[src/rtl/sr_bank_pkg.sv]
// Shared types and next-state resolution for the clocked SR flip-flop bank.
package sr_bank_pkg;

  typedef enum logic [1:0] {
    SR_HOLD    = 2'd0,
    SR_SET_DOM = 2'd1,
    SR_RST_DOM = 2'd2,
    SR_TOGGLE  = 2'd3
  } sr_mode_e;

  localparam int DEBOUNCE_MAX = 255;
  localparam int DEB_CNT_W    = 8;

  function automatic logic sr_next(input logic q, input logic s_eff,
                                   input logic r_eff, input sr_mode_e mode);
    logic nq;
    nq = q;
    case ({s_eff, r_eff})
      2'b10: nq = 1'b1;
      2'b01: nq = 1'b0;
      2'b11: begin
        case (mode)
          SR_SET_DOM: nq = 1'b1;
          SR_RST_DOM: nq = 1'b0;
          SR_TOGGLE:  nq = ~q;
          default:    nq = q;
        endcase
      end
      default: nq = q;
    endcase
    return nq;
  endfunction

endpackage

[src/rtl/sr_ff_cell.sv]
// One SR channel: optional S/R debounce, registered q/qn, edge pulses and sticky conflict.
module sr_ff_cell
  import sr_bank_pkg::*;
#(
  parameter sr_mode_e MODE     = SR_RST_DOM,
  parameter int       DEBOUNCE = 1,
  parameter logic     RESET_Q  = 1'b0
) (
  input  logic clk,
  input  logic rst,
  input  logic s,
  input  logic r,
  input  logic en,
  input  logic clr,
  output logic q,
  output logic qn,
  output logic rise,
  output logic fall,
  output logic conflict,
  output logic conflict_evt
);

  logic s_eff;
  logic r_eff;
  logic q_reg, qn_reg, rise_reg, fall_reg, conflict_reg;
  logic q_next;

  if (DEBOUNCE > 1) begin : g_deb
    localparam logic [DEB_CNT_W-1:0] CNT_MAX = DEB_CNT_W'(DEBOUNCE - 1);
    logic [DEB_CNT_W-1:0] s_cnt_reg, r_cnt_reg;

    // Counters track consecutive high samples independently of en.
    always_ff @(posedge clk or posedge rst) begin
      if (rst) begin
        s_cnt_reg <= '0;
        r_cnt_reg <= '0;
      end else if (clr) begin
        s_cnt_reg <= '0;
        r_cnt_reg <= '0;
      end else begin
        s_cnt_reg <= !s ? '0 : (s_cnt_reg == CNT_MAX) ? CNT_MAX : s_cnt_reg + 1'b1;
        r_cnt_reg <= !r ? '0 : (r_cnt_reg == CNT_MAX) ? CNT_MAX : r_cnt_reg + 1'b1;
      end
    end

    assign s_eff = s && (s_cnt_reg == CNT_MAX);
    assign r_eff = r && (r_cnt_reg == CNT_MAX);
  end else begin : g_nodeb
    assign s_eff = s;
    assign r_eff = r;
  end

  assign conflict_evt = en && s_eff && r_eff;
  assign q_next       = en ? sr_next(q_reg, s_eff, r_eff, MODE) : q_reg;

  always_ff @(posedge clk or posedge rst) begin
    if (rst) begin
      q_reg        <= RESET_Q;
      qn_reg       <= ~RESET_Q;
      rise_reg     <= 1'b0;
      fall_reg     <= 1'b0;
      conflict_reg <= 1'b0;
    end else if (clr) begin
      q_reg        <= RESET_Q;
      qn_reg       <= ~RESET_Q;
      rise_reg     <= ~q_reg & RESET_Q;
      fall_reg     <= q_reg & ~RESET_Q;
      conflict_reg <= 1'b0;
    end else begin
      q_reg        <= q_next;
      qn_reg       <= ~q_next;
      rise_reg     <= ~q_reg & q_next;
      fall_reg     <= q_reg & ~q_next;
      conflict_reg <= conflict_reg | conflict_evt;
    end
  end

  assign q        = q_reg;
  assign qn       = qn_reg;
  assign rise     = rise_reg;
  assign fall     = fall_reg;
  assign conflict = conflict_reg;

endmodule

[src/rtl/sr_ff_bank.sv]
// Bank of N_CH independent SR cells with a shared clear and a saturating conflict counter.
module sr_ff_bank
  import sr_bank_pkg::*;
#(
  parameter int              N_CH     = 4,
  parameter sr_mode_e        MODE     = SR_RST_DOM,
  parameter int              DEBOUNCE = 1,
  parameter int              CNT_W    = 8,
  parameter logic [N_CH-1:0] RESET_Q  = '0
) (
  input  logic             clk,
  input  logic             rst,
  input  logic [N_CH-1:0]  s,
  input  logic [N_CH-1:0]  r,
  input  logic [N_CH-1:0]  en,
  input  logic             clr,
  output logic [N_CH-1:0]  q,
  output logic [N_CH-1:0]  qn,
  output logic [N_CH-1:0]  rise,
  output logic [N_CH-1:0]  fall,
  output logic [N_CH-1:0]  conflict,
  output logic [CNT_W-1:0] conflict_cnt
);

  logic [N_CH-1:0]  conflict_evt;
  logic [CNT_W-1:0] conflict_cnt_reg;

  for (genvar gi = 0; gi < N_CH; gi++) begin : g_ch
    sr_ff_cell #(
      .MODE     (MODE),
      .DEBOUNCE (DEBOUNCE),
      .RESET_Q  (RESET_Q[gi])
    ) u_cell (
      .clk          (clk),
      .rst          (rst),
      .s            (s[gi]),
      .r            (r[gi]),
      .en           (en[gi]),
      .clr          (clr),
      .q            (q[gi]),
      .qn           (qn[gi]),
      .rise         (rise[gi]),
      .fall         (fall[gi]),
      .conflict     (conflict[gi]),
      .conflict_evt (conflict_evt[gi])
    );
  end

  // Counts cycles, not channels: several simultaneous conflicts add one.
  always_ff @(posedge clk or posedge rst) begin
    if (rst) begin
      conflict_cnt_reg <= '0;
    end else if (clr) begin
      conflict_cnt_reg <= '0;
    end else if ((|conflict_evt) && (conflict_cnt_reg != '1)) begin
      conflict_cnt_reg <= conflict_cnt_reg + 1'b1;
    end
  end

  assign conflict_cnt = conflict_cnt_reg;

endmodule

[config.mk]
export PLATFORM = ihp-sg13g2
export DESIGN_NAME = sr_ff_bank
export DESIGN_NICKNAME = d
export VERILOG_FILES = /design/src/rtl/sr_bank_pkg.sv /design/src/rtl/sr_ff_cell.sv /design/src/rtl/sr_ff_bank.sv
export SDC_FILE = /design/constraint.sdc
export NUM_CORES = 1
export LEC_CHECK = 0
export BUFFER_PORTS_ARGS = -buffer_cell sg13g2_buf_2
export CELL_PAD_IN_SITES_DETAIL_PLACEMENT = 0
export CELL_PAD_IN_SITES_GLOBAL_PLACEMENT = 1
export CORE_MARGIN = 25
export CORE_UTILIZATION = 27
export DETAILED_ROUTE_END_ITERATION = 8
export PLACE_DENSITY_LB_ADDON = 0.15
export SLEW_MARGIN = 20
export SYNTH_ARGS = -nofsm -noshare
export SYNTH_HDL_FRONTEND = slang
export SYNTH_SLANG_ARGS = --single-unit
[constraint.sdc]
create_clock -name clk -period 0.9 [get_ports clk]
set_input_delay 0.135 -clock clk [delete_from_list [all_inputs] [get_ports clk]]
set_output_delay 0.135 -clock clk [all_outputs]
set_load 0.02 [all_outputs]
Word-level counts from Yosys, hierarchy flattened
Index checks and enable logic that the tools add are counted.
{"block": "classes", "add_sub_neg": 1, "eq_ne": 13, "muxes": 30, "bitwise": 20, "n_reduce_logical": 15}
{"operator": "$mux W1", "n": 24}
{"operator": "$eq A2 B2 Y1 const B", "n": 8}
{"operator": "$mux W8", "n": 2}
{"operator": "$logic_and A1 B1 Y1", "n": 9}
{"operator": "$add A8 B1 Y8 const B", "n": 1}
{"operator": "$and A1 B1 Y1", "n": 8}
{"operator": "$eq A2 B1 Y1 const B", "n": 4}
{"operator": "$ne A8 B8 Y1 const B", "n": 1}
{"operator": "$not A1 Y1", "n": 8}
{"operator": "$pmux W1 S2", "n": 4}
{"operator": "$reduce_or A2 Y1", "n": 4}
{"operator": "$or A1 B1 Y1", "n": 4}
{"operator": "$reduce_or A4 Y1", "n": 1}
{"operator": "$reduce_bool A2 Y1", "n": 1}
{"block": "totals", "register_bits": 28, "in_bits": 15}

Logic depth before layout (Yosys ltp)
Gate-level depths: netlist of the first run.
{"block": "depth", "ltp_word": 7, "mapped_depth": 5}

By module
Synthesis of the first run repeated with hierarchy kept, for this count alone.
{"block": "unflattened", "hier_cells": 118, "area_unflattened_um2": 2197.2}
{"mod": "sr_ff_cell", "n_inst": 4, "cells_each": 17, "area_per_inst_um2": 342.9, "seq_area_each_um2": 244.9}
{"mod": "sr_ff_bank", "n_inst": 1, "cells_each": 50, "area_per_inst_um2": 825.6, "seq_area_each_um2": 391.9}

Worst setup path after synthesis of the first run
OpenSTA, ideal clock, no wires.
{"block": "synth_path", "kind": "reg2reg", "startpoint": "register conflict_cnt_reg[0], in the netlist conflict_cnt[0]", "endpoint": "register conflict_cnt_reg[4], in the netlist conflict_cnt[4]", "arrival_ns": 0.905, "t_required_ns": 0.782, "setup_slack_ns": -0.123, "stages_incl_launch_ff": 5, "n_path_buf": 0, "synth_period_minus_slack_ns": 1.023, "cell_sequence": "dfrbpq_1 -> nand3_1 -> nor3_2 -> nor4_1 -> mux2_1"}
{"block": "synth_via", "elab_chain_len": 3, "elab_cells_between_ends": 6, "cone_classes": "add/sub (1); eq/ne (1); mux (2); reduce/logical (2)"}
{"element": "start: declaration", "line": "sr_ff_bank.sv:26", "text": "logic [CNT_W-1:0] conflict_cnt_reg;"}
{"element": "start signal: assignment", "line": "sr_ff_bank.sv:56", "text": "conflict_cnt_reg <= conflict_cnt_reg + 1'b1;"}
{"element": "$add A8 B1 Y8 / $ne A8 B8 Y1 (equally long branches)", "line": "sr_ff_bank.sv:56, sr_ff_bank.sv:55"}
{"element": "$mux W8 / $logic_and A1 B1 Y1 (equally long branches)", "line": "sr_ff_bank.sv:55", "text": "end else if ((|conflict_evt) && (conflict_cnt_reg != '1)) begin"}
{"element": "$mux W8 / $reduce_bool A2 Y1 (equally long branches)"}
Several ways; a longest one is shown, not always the timed one. The select of a mux whose other input is x is not followed.
A chain may end at the register's enable or synchronous reset.

Worst setup path in the final report of the first run
{"block": "layout_path", "startpoint": "register conflict_cnt_reg[2], in the netlist conflict_cnt[2]", "endpoint": "register conflict_cnt_reg[4], in the netlist conflict_cnt[4]"}
Same word-level chain as after synthesis.

==> run_results.csv, run 1 <==
group,metric,value,unit
critical_path,worstSetupEndpointType,"flop",
sta,fin_skew,0.006321,ns
critical_path,cp_max_fo,7,
clock_tree,cts_tree,"built",
global_route,first_global_vias,1024,
power,p_clk_share,20.1,%
placed_design,dp.final_hpwl,3.873,mm
sta,clock_period_minus_final_worst_setup_slack,0.8966,ns
logic_synthesis,synth_xor_xnor_area_share,0,%
placed_design,placer_s_final_routability_congestion_estimate,0.5354,
routing,detail_route.wl_per_cell,24.98,µm
floorplan,core_box_area,7887,µm²
floorplan,io_pins,43,
logic_synthesis,synth-simple-area-share,18.03,%
power,vdd_drop_max,9.417,mV
logic_synthesis,post-synth-top-area-fraction,61.12,%
global_route,grt_first_pass_wirelength,6.998,mm
routing,ant_nets,0,
global_route,grt_antenna_before_repair,0,
sta,worst_pin_slew,0.2177,ns
finish,final_nets,200,
power,switching_share_of_power,15.65,%
critical_path,critical_path_launch_point_type,"flop",
routing,detail_route.vias_per_cell,5.097,
logic_synthesis,yosys_warnings,1,
logic_synthesis,post_synth_inst_count,127,
finish,largest_register_ff_count,8,
finish,layout-drive-gt1-share,34.95,%
critical_path,critical_path_rt,0.98,ns
sta,grt_setup_unrepaired,"yes",
global_route,grt_overflow_total,0,
power,p_per_area,860.0,nW/µm²
sta,slew_violations,0,
finish,layout_common_cells,"45 x buf_2, 29 x buf_1, 23 x dfrbpq_1",
floorplan,fp.dieH,141.2,µm
critical_path,worst-setup-path-type,"flop to flop",
sta,max-slew-margin-rel,91.32,%
finish,postLayoutCellArea,2869,µm²
clock_tree,tritoncts_buffers,5,
run_status,run_status,"completed",
clock_tree,tritoncts_num_sinks,28,
routing,detailedRoute.firstIterationViolations,50,
sta,fanout_violations,0,
finish,mostFrequentLayoutCell,"buf_2",
placed_design,place_ws,-0.1630,ns
sta,finalHoldWorstSlack,0.1475,ns
floorplan,floorplan.tapcells,0,
power,p_comb_share,8.7,%
floorplan,rows,23,
floorplan,dieArea,19930,µm²
sta,totalNegativeSetupSlack,0,ns
logic_synthesis,yosys_register_bits,28,
power,share_seq_of_total_power,71.2,%
routing,dr_total_vias,948,
routing,routed_wl,4.647,mm
routing,drc,0,
finish,antenna_cells,0,
sta,fmaxAchievable,1115,MHz
logic_synthesis,yosysTopAreaCell,"dfrbpq_1",
clock_tree,clock_tree.buffer_depth,2,
power,cellLeakagePower,0.3241,µW
logic_synthesis,synth.lib_cells_used.distinct,20,
floorplan,initial_utilization,28.46,%
logic_synthesis,fraction_of_synthesized_area_in_multiplexers,2.425,%
critical_path,cp_data_arrival_time,0.98,ns
hold_path,worstHoldPathType,"input pin to flop",
finish,flow.area_growth_from_synthesis,27.81,%
logic_synthesis,synthesis.nets,142,
logic_synthesis,synth-compound-area-share,7.518,%
logic_synthesis,yosys-top-cells-area,"dfrbpq_1 61%, buf_1 7.1%, a21oi_1 5.7%, nor2b_1 5.3%, inv_1 3.4%",
power,power.net_switching,386.2,µW
sta,finalCritPeriodShare,99.62,%
logic_synthesis,post_synth.cell_area_avg,17.67,µm²
clock_tree,insertion_delay,0.19,ns
logic_synthesis,syn_std_cell_area,2244,µm²
placed_design,dpl-instance-area,2720,µm²
logic_synthesis,seq_area_frac_synth,61.12,%
finish,nFillCells,525,
run,max_cap_violations,0,
power,cell_internal_pwr,2080,µW
sta,setup_viol,0,
clock_tree,cts_root_buffer,"buf_4",
clock_tree,path_clk_slew,0.05,ns
global_route,largest_net_degree_at_the_start_of_global_routing,9,
placed_design,number_of_port_buffers,42,
global_route,total_global_routing_track_utilization,3.339,%
sta,timing.final.ws_setup,0.003388,ns
logic_synthesis,dominant_combinational_cell_family_by_area_after_synthesis,"simple AND/OR/NAND/NOR gates",
routing,drt_pre_antenna_iters,4,
clock_tree,number_of_h_tree_levels,2,
floorplan,die_width,141.2,µm
finish,fin_util,36.37,%
sta,hold_viol_final,0,
[final timing paths]
kind	cells after the start	from	slack (ns)	end
max	6	conflict_cnt[2]	0.003	conflict_cnt[4]
min	3	s[0]	0.15	g_ch[0].u_cell.conflict
max reg2reg	6	conflict_cnt[2]	0.003	conflict_cnt[4]
min reg2reg	1	g_ch[0].u_cell.q	0.28	g_ch[0].u_cell.rise
max in group asynchronous	3	rst	0.38	g_ch[0].u_cell.fall
min in group asynchronous	2	rst	0.32	g_ch[2].u_cell.conflict
[what timing repair did]
action	CTS	global route
pin swaps	1	5
endpoints found under the setup margin	4	7
hold buffers	0	0
setup buffers	1	0
gates resized for setup	3	1
[routing by layer]
metal	up-vias	GRT usage, %	routed length [µm]
Metal1	542	-	-
Metal2	400	8.790	2680
Metal3	6	4.905	1909
Metal4	0	0.1406	57
Metal5	-	0	0
[worst max-delay path: stages, from the launching register on]
cell and delay (ns):
dfrbpq_2 0.19, nand3_1 0.05, buf_4 0.11, nor3_2 0.05, buf_8 0.08, nor4_2 0.13, mux2_1 0.18
[per-stage QoR]
| stage | cells | total power (µW) |
|---|---|---|
| global route | 186 | 2558 |
| global placement | 177 | 1995 |
| floorplan | 127 | 1898 |
| detailed placement | 177 | 2000 |
| CTS | 186 | 2495 |
| finish | 186 | 2467 |
[cells in the mapped netlist, drive strengths merged]
| cell type | n |
|---|---|
| a21oi | 14 |
| a221oi | 1 |
| and4 | 1 |
| buf | 23 |
| dfrbpq | 28 |
| inv | 14 |
| mux2 | 3 |
| nand2 | 2 |
| nand2b | 2 |
| nand3 | 5 |
| nand4 | 1 |
| nor2 | 5 |
| nor2b | 13 |
| nor3 | 5 |
| nor4 | 2 |
| o21ai | 3 |
| or3 | 2 |
| or4 | 3 |
[cells by family after synthesis]
kind of cell,Yosys count
AOI/OAI and AO/OA,18
buffers and inverters,37
DFF,28
muxes,3
and+or+nand+nor,41
[final cells by class]
class / instances / area, µm² / share of cell area, %
Clock buffer: 8 / 94.35 / 3.289
Inverter: 14 / 76.20 / 2.657
Multi-Input combinational cell: 62 / 658.6 / 22.96
Sequential cell: 28 / 1381 / 48.13
Timing Repair Buffer: 74 / 658.6 / 22.96
[power groups by stage]
stage                     clock network, µW  registers, µW  logic [µW]
after CTS                               518           1760         221
final                                   495           1760         215
after floorplan                           0           1780         114
after detailed placement                  0           1780         219
after global placement                    0           1780         215
after global routing                    560           1760         241
(Power assumes the default switching activity.)
==> run 2, diff against run 1 <==
==> constraint.sdc (replaced) <==
create_clock -name clk -period 0.9 [get_ports clk]
set_input_delay 0.135 -clock clk [delete_from_list [all_inputs] [get_ports clk]]
set_output_delay 0.135 -clock clk [all_outputs]
set_load 0.1 [all_outputs]
==> run 2 against run 1 <==
Effect of this change: the flow now finishes with violations (setup timing); via count rose by 1.8%; sequential share of layout area fell by 1.2 points; worst setup slack got worse by 0.026 ns; final cell count rose by 2.2%; die area did not move.
==> run_results.csv, run 2 (synthesis results as in run 1) <==
group,metric,value,unit
run_status,run_status,"finished, violations left",
run_status,violated_checks,"setup timing",
sta,clock_period_minus_final_worst_setup_slack,0.9228,ns
sta,slew_violations,0,
finish,layout-drive-gt1-share,35.26,%
clock_tree,cts_root_buffer,"buf_4",
global_route,grt_overflow_total,0,
sta,setup_viol,6,
routing,maxUsedRoutingLayer,"Metal4",
finish,layout_common_cells,"39 x buf_2, 33 x buf_1, 21 x dfrbpq_1",
floorplan,dieArea,19930,µm²
hold_path,min-delay-start,"clr",
routing,ant_nets,0,
sta,worst_pin_slew,0.2387,ns
sta,timing.final.ws_setup,-0.02284,ns
critical_path,critical_path_launch_point_type,"flop",
clock_tree,tritoncts_buffers,5,
power,design_power_total,2629,µW
clock_tree,cts_tree,"built",
clock_tree,tritoncts_num_sinks,28,
routing,drc,0,
critical_path,worst-setup-path-type,"flop to flop",
critical_path,r2r_start,"conflict_cnt[3]",
run,max_cap_violations,0,
clock_tree,insertion_delay,0.19,ns
sta,grt_setup_unrepaired,"yes",
routing,detail_route.vias_per_cell,5.079,
critical_path,cp_data_arrival_time,0.99,ns
routing,metal3RoutedLength,1.891,mm
global_route,largest_net_degree_at_the_start_of_global_routing,9,
sta,fmaxAchievable,1084,MHz
floorplan,initial_utilization,28.46,%
routing,amount_of_wire_on_metal4_after_detailed_routing,127,µm
finish,flow.area_growth_from_synthesis,31.53,%
routing,detailedRoute.firstIterationViolations,46,
sta,fin_skew,0.002489,ns
floorplan,die_width,141.2,µm
global_route,first_global_vias,987,
finish,mostFrequentLayoutCell,"buf_2",
finish,instances_no_fill,190,
sta,fanout_violations,0,
global_route,total_global_routing_track_utilization,3.258,%
global_route,grt_antenna_before_repair,0,
sta,totalNegativeSetupSlack,-0.08693,ns
placed_design,placer_s_final_routability_congestion_estimate,0.5336,
floorplan,floorplan.tapcells,0,
sta,hold_viol_final,0,
floorplan,fp.dieH,141.2,µm
critical_path,critical_path_rt,0.97,ns
finish,fin_util,37.43,%
placed_design,post-place-cells,178,
power,p_per_area,890.7,nW/µm²
hold_path,worstHoldPathType,"input pin to flop",
sta,max-slew-margin-rel,90.48,%
floorplan,io_pins,43,
routing,wl_metal2,2.656,mm
clock_tree,clock_tree.buffer_depth,2,
power,cellLeakagePower,0.3203,µW
global_route,grt_first_pass_wirelength,6.883,mm
placed_design,dp.final_hpwl,3.807,mm
routing,detail_route.wl_per_cell,24.61,µm
floorplan,core_box_area,7887,µm²
critical_path,cp_max_fo,7,
critical_path,setup.worst_path.start,"conflict_cnt[3]",
sta,finalCritPeriodShare,102.5,%
finish,nFillCells,521,
floorplan,rows,23,
finish,postLayoutCellArea,2952,µm²
finish,largest_register_ff_count,8,
placed_design,dpl-instance-area,2754,µm²
critical_path,worstSetupEndpointType,"flop",
placed_design,number_of_port_buffers,42,
clock_tree,path_clk_slew,0.05,ns
finish,final_nets,204,
routing,drt_pre_antenna_iters,4,
clock_tree,number_of_h_tree_levels,2,
routing,routed_wl,4.675,mm
routing,dr_total_vias,965,
power,vdd_drop_max,4.338,mV
finish,antenna_cells,0,
[run 2: report_power, final]
part | internal, µW | switching, µW | total, µW
registers | 1740 | 12.8 | 1760
clock network | 243 | 251 | 494
logic | 105 | 274 | 379
total | 2090 | 537 | 2630
[run 2: repair_timing]
action | CTS | global route
setup buffers | 2 | 2
gates resized for setup | 1 | 8
setup endpoints to repair | 5 | 12
hold buffers | 0 | 0
pin swaps | 4 | 4
[run 2: critical path: stages (launching register included)]
cell and delay [ns]:
dfrbpq_2 0.20, nand4_1 0.16, nor3_2 0.14, buf_8 0.11, buf_1 0.08, nor3_2 0.03, o21ai_1 0.08
[run 2: cell type report]
cell class / instances / area, µm² / area share, %
repair buffers: 78 / 738.5 / 25.02
clock buffers: 8 / 94.35 / 3.196
inverters: 14 / 76.20 / 2.581
multi-input cells: 62 / 658.6 / 22.31
flip-flops and latches: 28 / 1384 / 46.90
[run 2: path summary, 6_finish.rpt]
path                       depth (start not counted)  slack [ns]                 endpoint
max in group asynchronous                          3        0.39        g_ch[0].u_cell.qn
hold / removal                                     2        0.14  g_ch[3].u_cell.conflict
setup / recovery                                   6       -0.02          conflict_cnt[2]
setup reg to reg                                   6       -0.02          conflict_cnt[2]
hold reg to reg                                    1        0.28      g_ch[3].u_cell.rise
min in group asynchronous                          2        0.35      g_ch[3].u_cell.rise
[run 2: routing by layer]
layer   vias to the layer above  global-route usage, %
Metal5                        -                      0
Metal4                        0                      0
Metal3                       19                  4.851
Metal2                      396                  8.626
Metal1                      550                      -
[run 2: through the flow]
stage | setup WS, ns | hold slack [ns]
global placement | -0.1479 | 0.2581
detailed placement | -0.1548 | 0.2631
floorplan | -0.2179 | 0.2440
global route | -0.1047 | 0.1342
finish | -0.02284 | 0.1370
CTS | -0.03338 | 0.1359
==> run 3, diff against run 2 <==
--- a/config.mk
+++ b/config.mk
@@ -11,8 +11,7 @@
 export CORE_MARGIN = 25
 export CORE_UTILIZATION = 27
 export DETAILED_ROUTE_END_ITERATION = 8
-export PLACE_DENSITY_LB_ADDON = 0.15
-export SLEW_MARGIN = 20
+export PLACE_DENSITY_LB_ADDON = 0.1
 export SYNTH_ARGS = -nofsm -noshare
 export SYNTH_HDL_FRONTEND = slang
 export SYNTH_SLANG_ARGS = --single-unit
==> run 3 against run 2 <==
Effect of this change: the flow still finishes with violations (setup timing); core utilization rose by 0.12 points; wire length rose by 0.66%; combinational power is essentially flat; worst hold slack worse by 0.0016 ns; fmax grew 0.34%; critical path depth did not move; via count increased by 2.1%; register-to-register slack barely moved.
==> run_results.csv, run 3 (synthesis results as in run 1) <==
group,metric,value,unit
routing,ant_nets,0,
finish,layout_common_cells,"38 x buf_2, 33 x buf_1, 21 x dfrbpq_1",
floorplan,rows,23,
power,cellLeakagePower,0.3215,µW
finish,largest_register_ff_count,8,
global_route,total_global_routing_track_utilization,3.298,%
clock_tree,insertion_delay,0.19,ns
critical_path,r2r-end,"conflict_cnt[5]",
finish,fin_util,37.54,%
global_route,largest_net_degree_at_the_start_of_global_routing,9,
clock_tree,tritoncts_buffers,5,
critical_path,cp_max_fo,4,
sta,fanout_violations,0,
hold_path,worstHoldPathType,"input pin to flop",
clock_tree,cts_root_buffer,"buf_4",
critical_path,r2r_start,"conflict_cnt[2]",
sta,finalHoldWorstSlack,0.1353,ns
critical_path,critical_path_rt,0.98,ns
finish,antenna_cells,0,
clock_tree,number_of_h_tree_levels,2,
placed_design,dp.final_hpwl,3.817,mm
sta,slew_violations,0,
critical_path,worst-setup-path-type,"flop to flop",
sta,grt_setup_unrepaired,"yes",
critical_path,ff2ff_path_depth,6,
critical_path,worstSetupEndpointType,"flop",
clock_tree,cts_tree,"built",
critical_path,worst-r2r-setup-slack,-0.02,ns
routing,drc,0,
critical_path,setup.worst_path.end,"conflict_cnt[5]",
finish,layout-drive-gt1-share,35.60,%
sta,fmaxAchievable,1087,MHz
critical_path,cp_data_arrival_time,1.00,ns
run_status,violated_checks,"setup timing",
floorplan,io_pins,43,
finish,final_nets,205,
run,max_cap_violations,0,
floorplan,core_box_area,7887,µm²
critical_path,critical_path_launch_point_type,"flop",
global_route,grt_overflow_total,0,
finish,flow.area_growth_from_synthesis,31.93,%
routing,detail_route.wl_per_cell,24.64,µm
clock_tree,clock_tree.buffer_depth,2,
sta,max-slew-margin-rel,91.14,%
routing,detailedRoute.firstIterationViolations,36,
hold_path,min-delay-start,"clr",
sta,setup_viol,3,
floorplan,dieArea,19930,µm²
sta,clock_period_minus_final_worst_setup_slack,0.9197,ns
floorplan,fp.dieH,141.2,µm
power,vdd_drop_max,3.146,mV
global_route,grt_first_pass_wirelength,6.883,mm
global_route,grt_antenna_before_repair,0,
clock_tree,tritoncts_num_sinks,28,
routing,dr_total_vias,985,
clock_tree,path_clk_slew,0.05,ns
run_status,run_status,"finished, violations left",
sta,timing.final.ws_setup,-0.01970,ns
sta,worst_pin_slew,0.2221,ns
routing,detail_route.vias_per_cell,5.157,
floorplan,initial_utilization,28.46,%
sta,fin_skew,0.002651,ns
sta,finalCritPeriodShare,102.2,%
floorplan,die_width,141.2,µm
sta,hold_viol_final,0,
routing,drt_pre_antenna_iters,4,
power,p_per_area,887.8,nW/µm²
floorplan,floorplan.tapcells,0,
global_route,first_global_vias,1011,
placed_design,placer_s_final_routability_congestion_estimate,0.5064,
placed_design,number_of_port_buffers,42,
routing,routed_wl,4.706,mm
critical_path,setup.worst_path.start,"conflict_cnt[2]",
finish,mostFrequentLayoutCell,"buf_2",
-- run 3: how the worst min path moves through the flow --
stage / cells after the start / end / slack [ns]
CTS: 2 / g_ch[1].u_cell.conflict / 0.13
finish: 2 / g_ch[1].u_cell.conflict / 0.14
global placement: 1 / g_ch[2].u_cell.rise / 0.26
global route: 2 / g_ch[0].u_cell.conflict / 0.14
floorplan: 2 / g_ch[2].u_cell.fall / 0.24
detailed placement: 1 / g_ch[3].u_cell.rise / 0.26
-- run 3: area by class of cell --
cell class / count / area, µm²
Multi-Input combinational cell: 62 / 656.8
Clock buffer: 8 / 94.35
Fill cell: 518 / 4926
Sequential cell: 28 / 1384
Inverter: 14 / 76.20
Timing Repair Buffer: 79 / 749.3
-- run 3: worst max-delay path, cell delays in order (launching register included) --
cell and delay (ns):
dfrbpq_2 0.19, nand3_1 0.08, buf_4 0.09, nor3_2 0.15, buf_1 0.12, nor4_2 0.04
mux2_1 0.14
-- run 3: stage by stage --
stage               setup slack (ns)  total power, µW  setup TNS (ns)  std cells  cell area [µm²]
floorplan                    -0.2179             2049          -1.428        127             2257
global placement             -0.1869             2153          -1.265        180             2774
detailed placement           -0.1752             2156          -1.138        180             2774
CTS                         -0.01397             2659        -0.02327        190             2894
global route                -0.08012             2732         -0.3994        191             2961
finish                      -0.01970             2629        -0.03791        191             2961
-- run 3: repair_timing --
item	in CTS	in global routing
pin swaps	2	2
resized for setup	1	10
setup buffers	2	1
hold buffers	0	0
endpoints found under the setup margin	5	13
gates cloned	0	0
-- run 3: routing by layer --
layer | vias to the layer above | GRT usage (%) | wire length (µm) | part of all wire (%)
Metal5 | - | 0 | 0 | 0
Metal2 | 425 | 7.947 | 2607 | 55
Metal3 | 4 | 5.514 | 2082 | 44
Metal4 | 0 | 0 | 16 | 0.34
Metal1 | 556 | - | - | -
-- run 3: power breakdown --
part / total (µW) / internal, µW / switching (µW)
Combinational: 377 / 104 / 272
Clock: 496 / 243 / 252
Sequential: 1760 / 1740 / 13.0
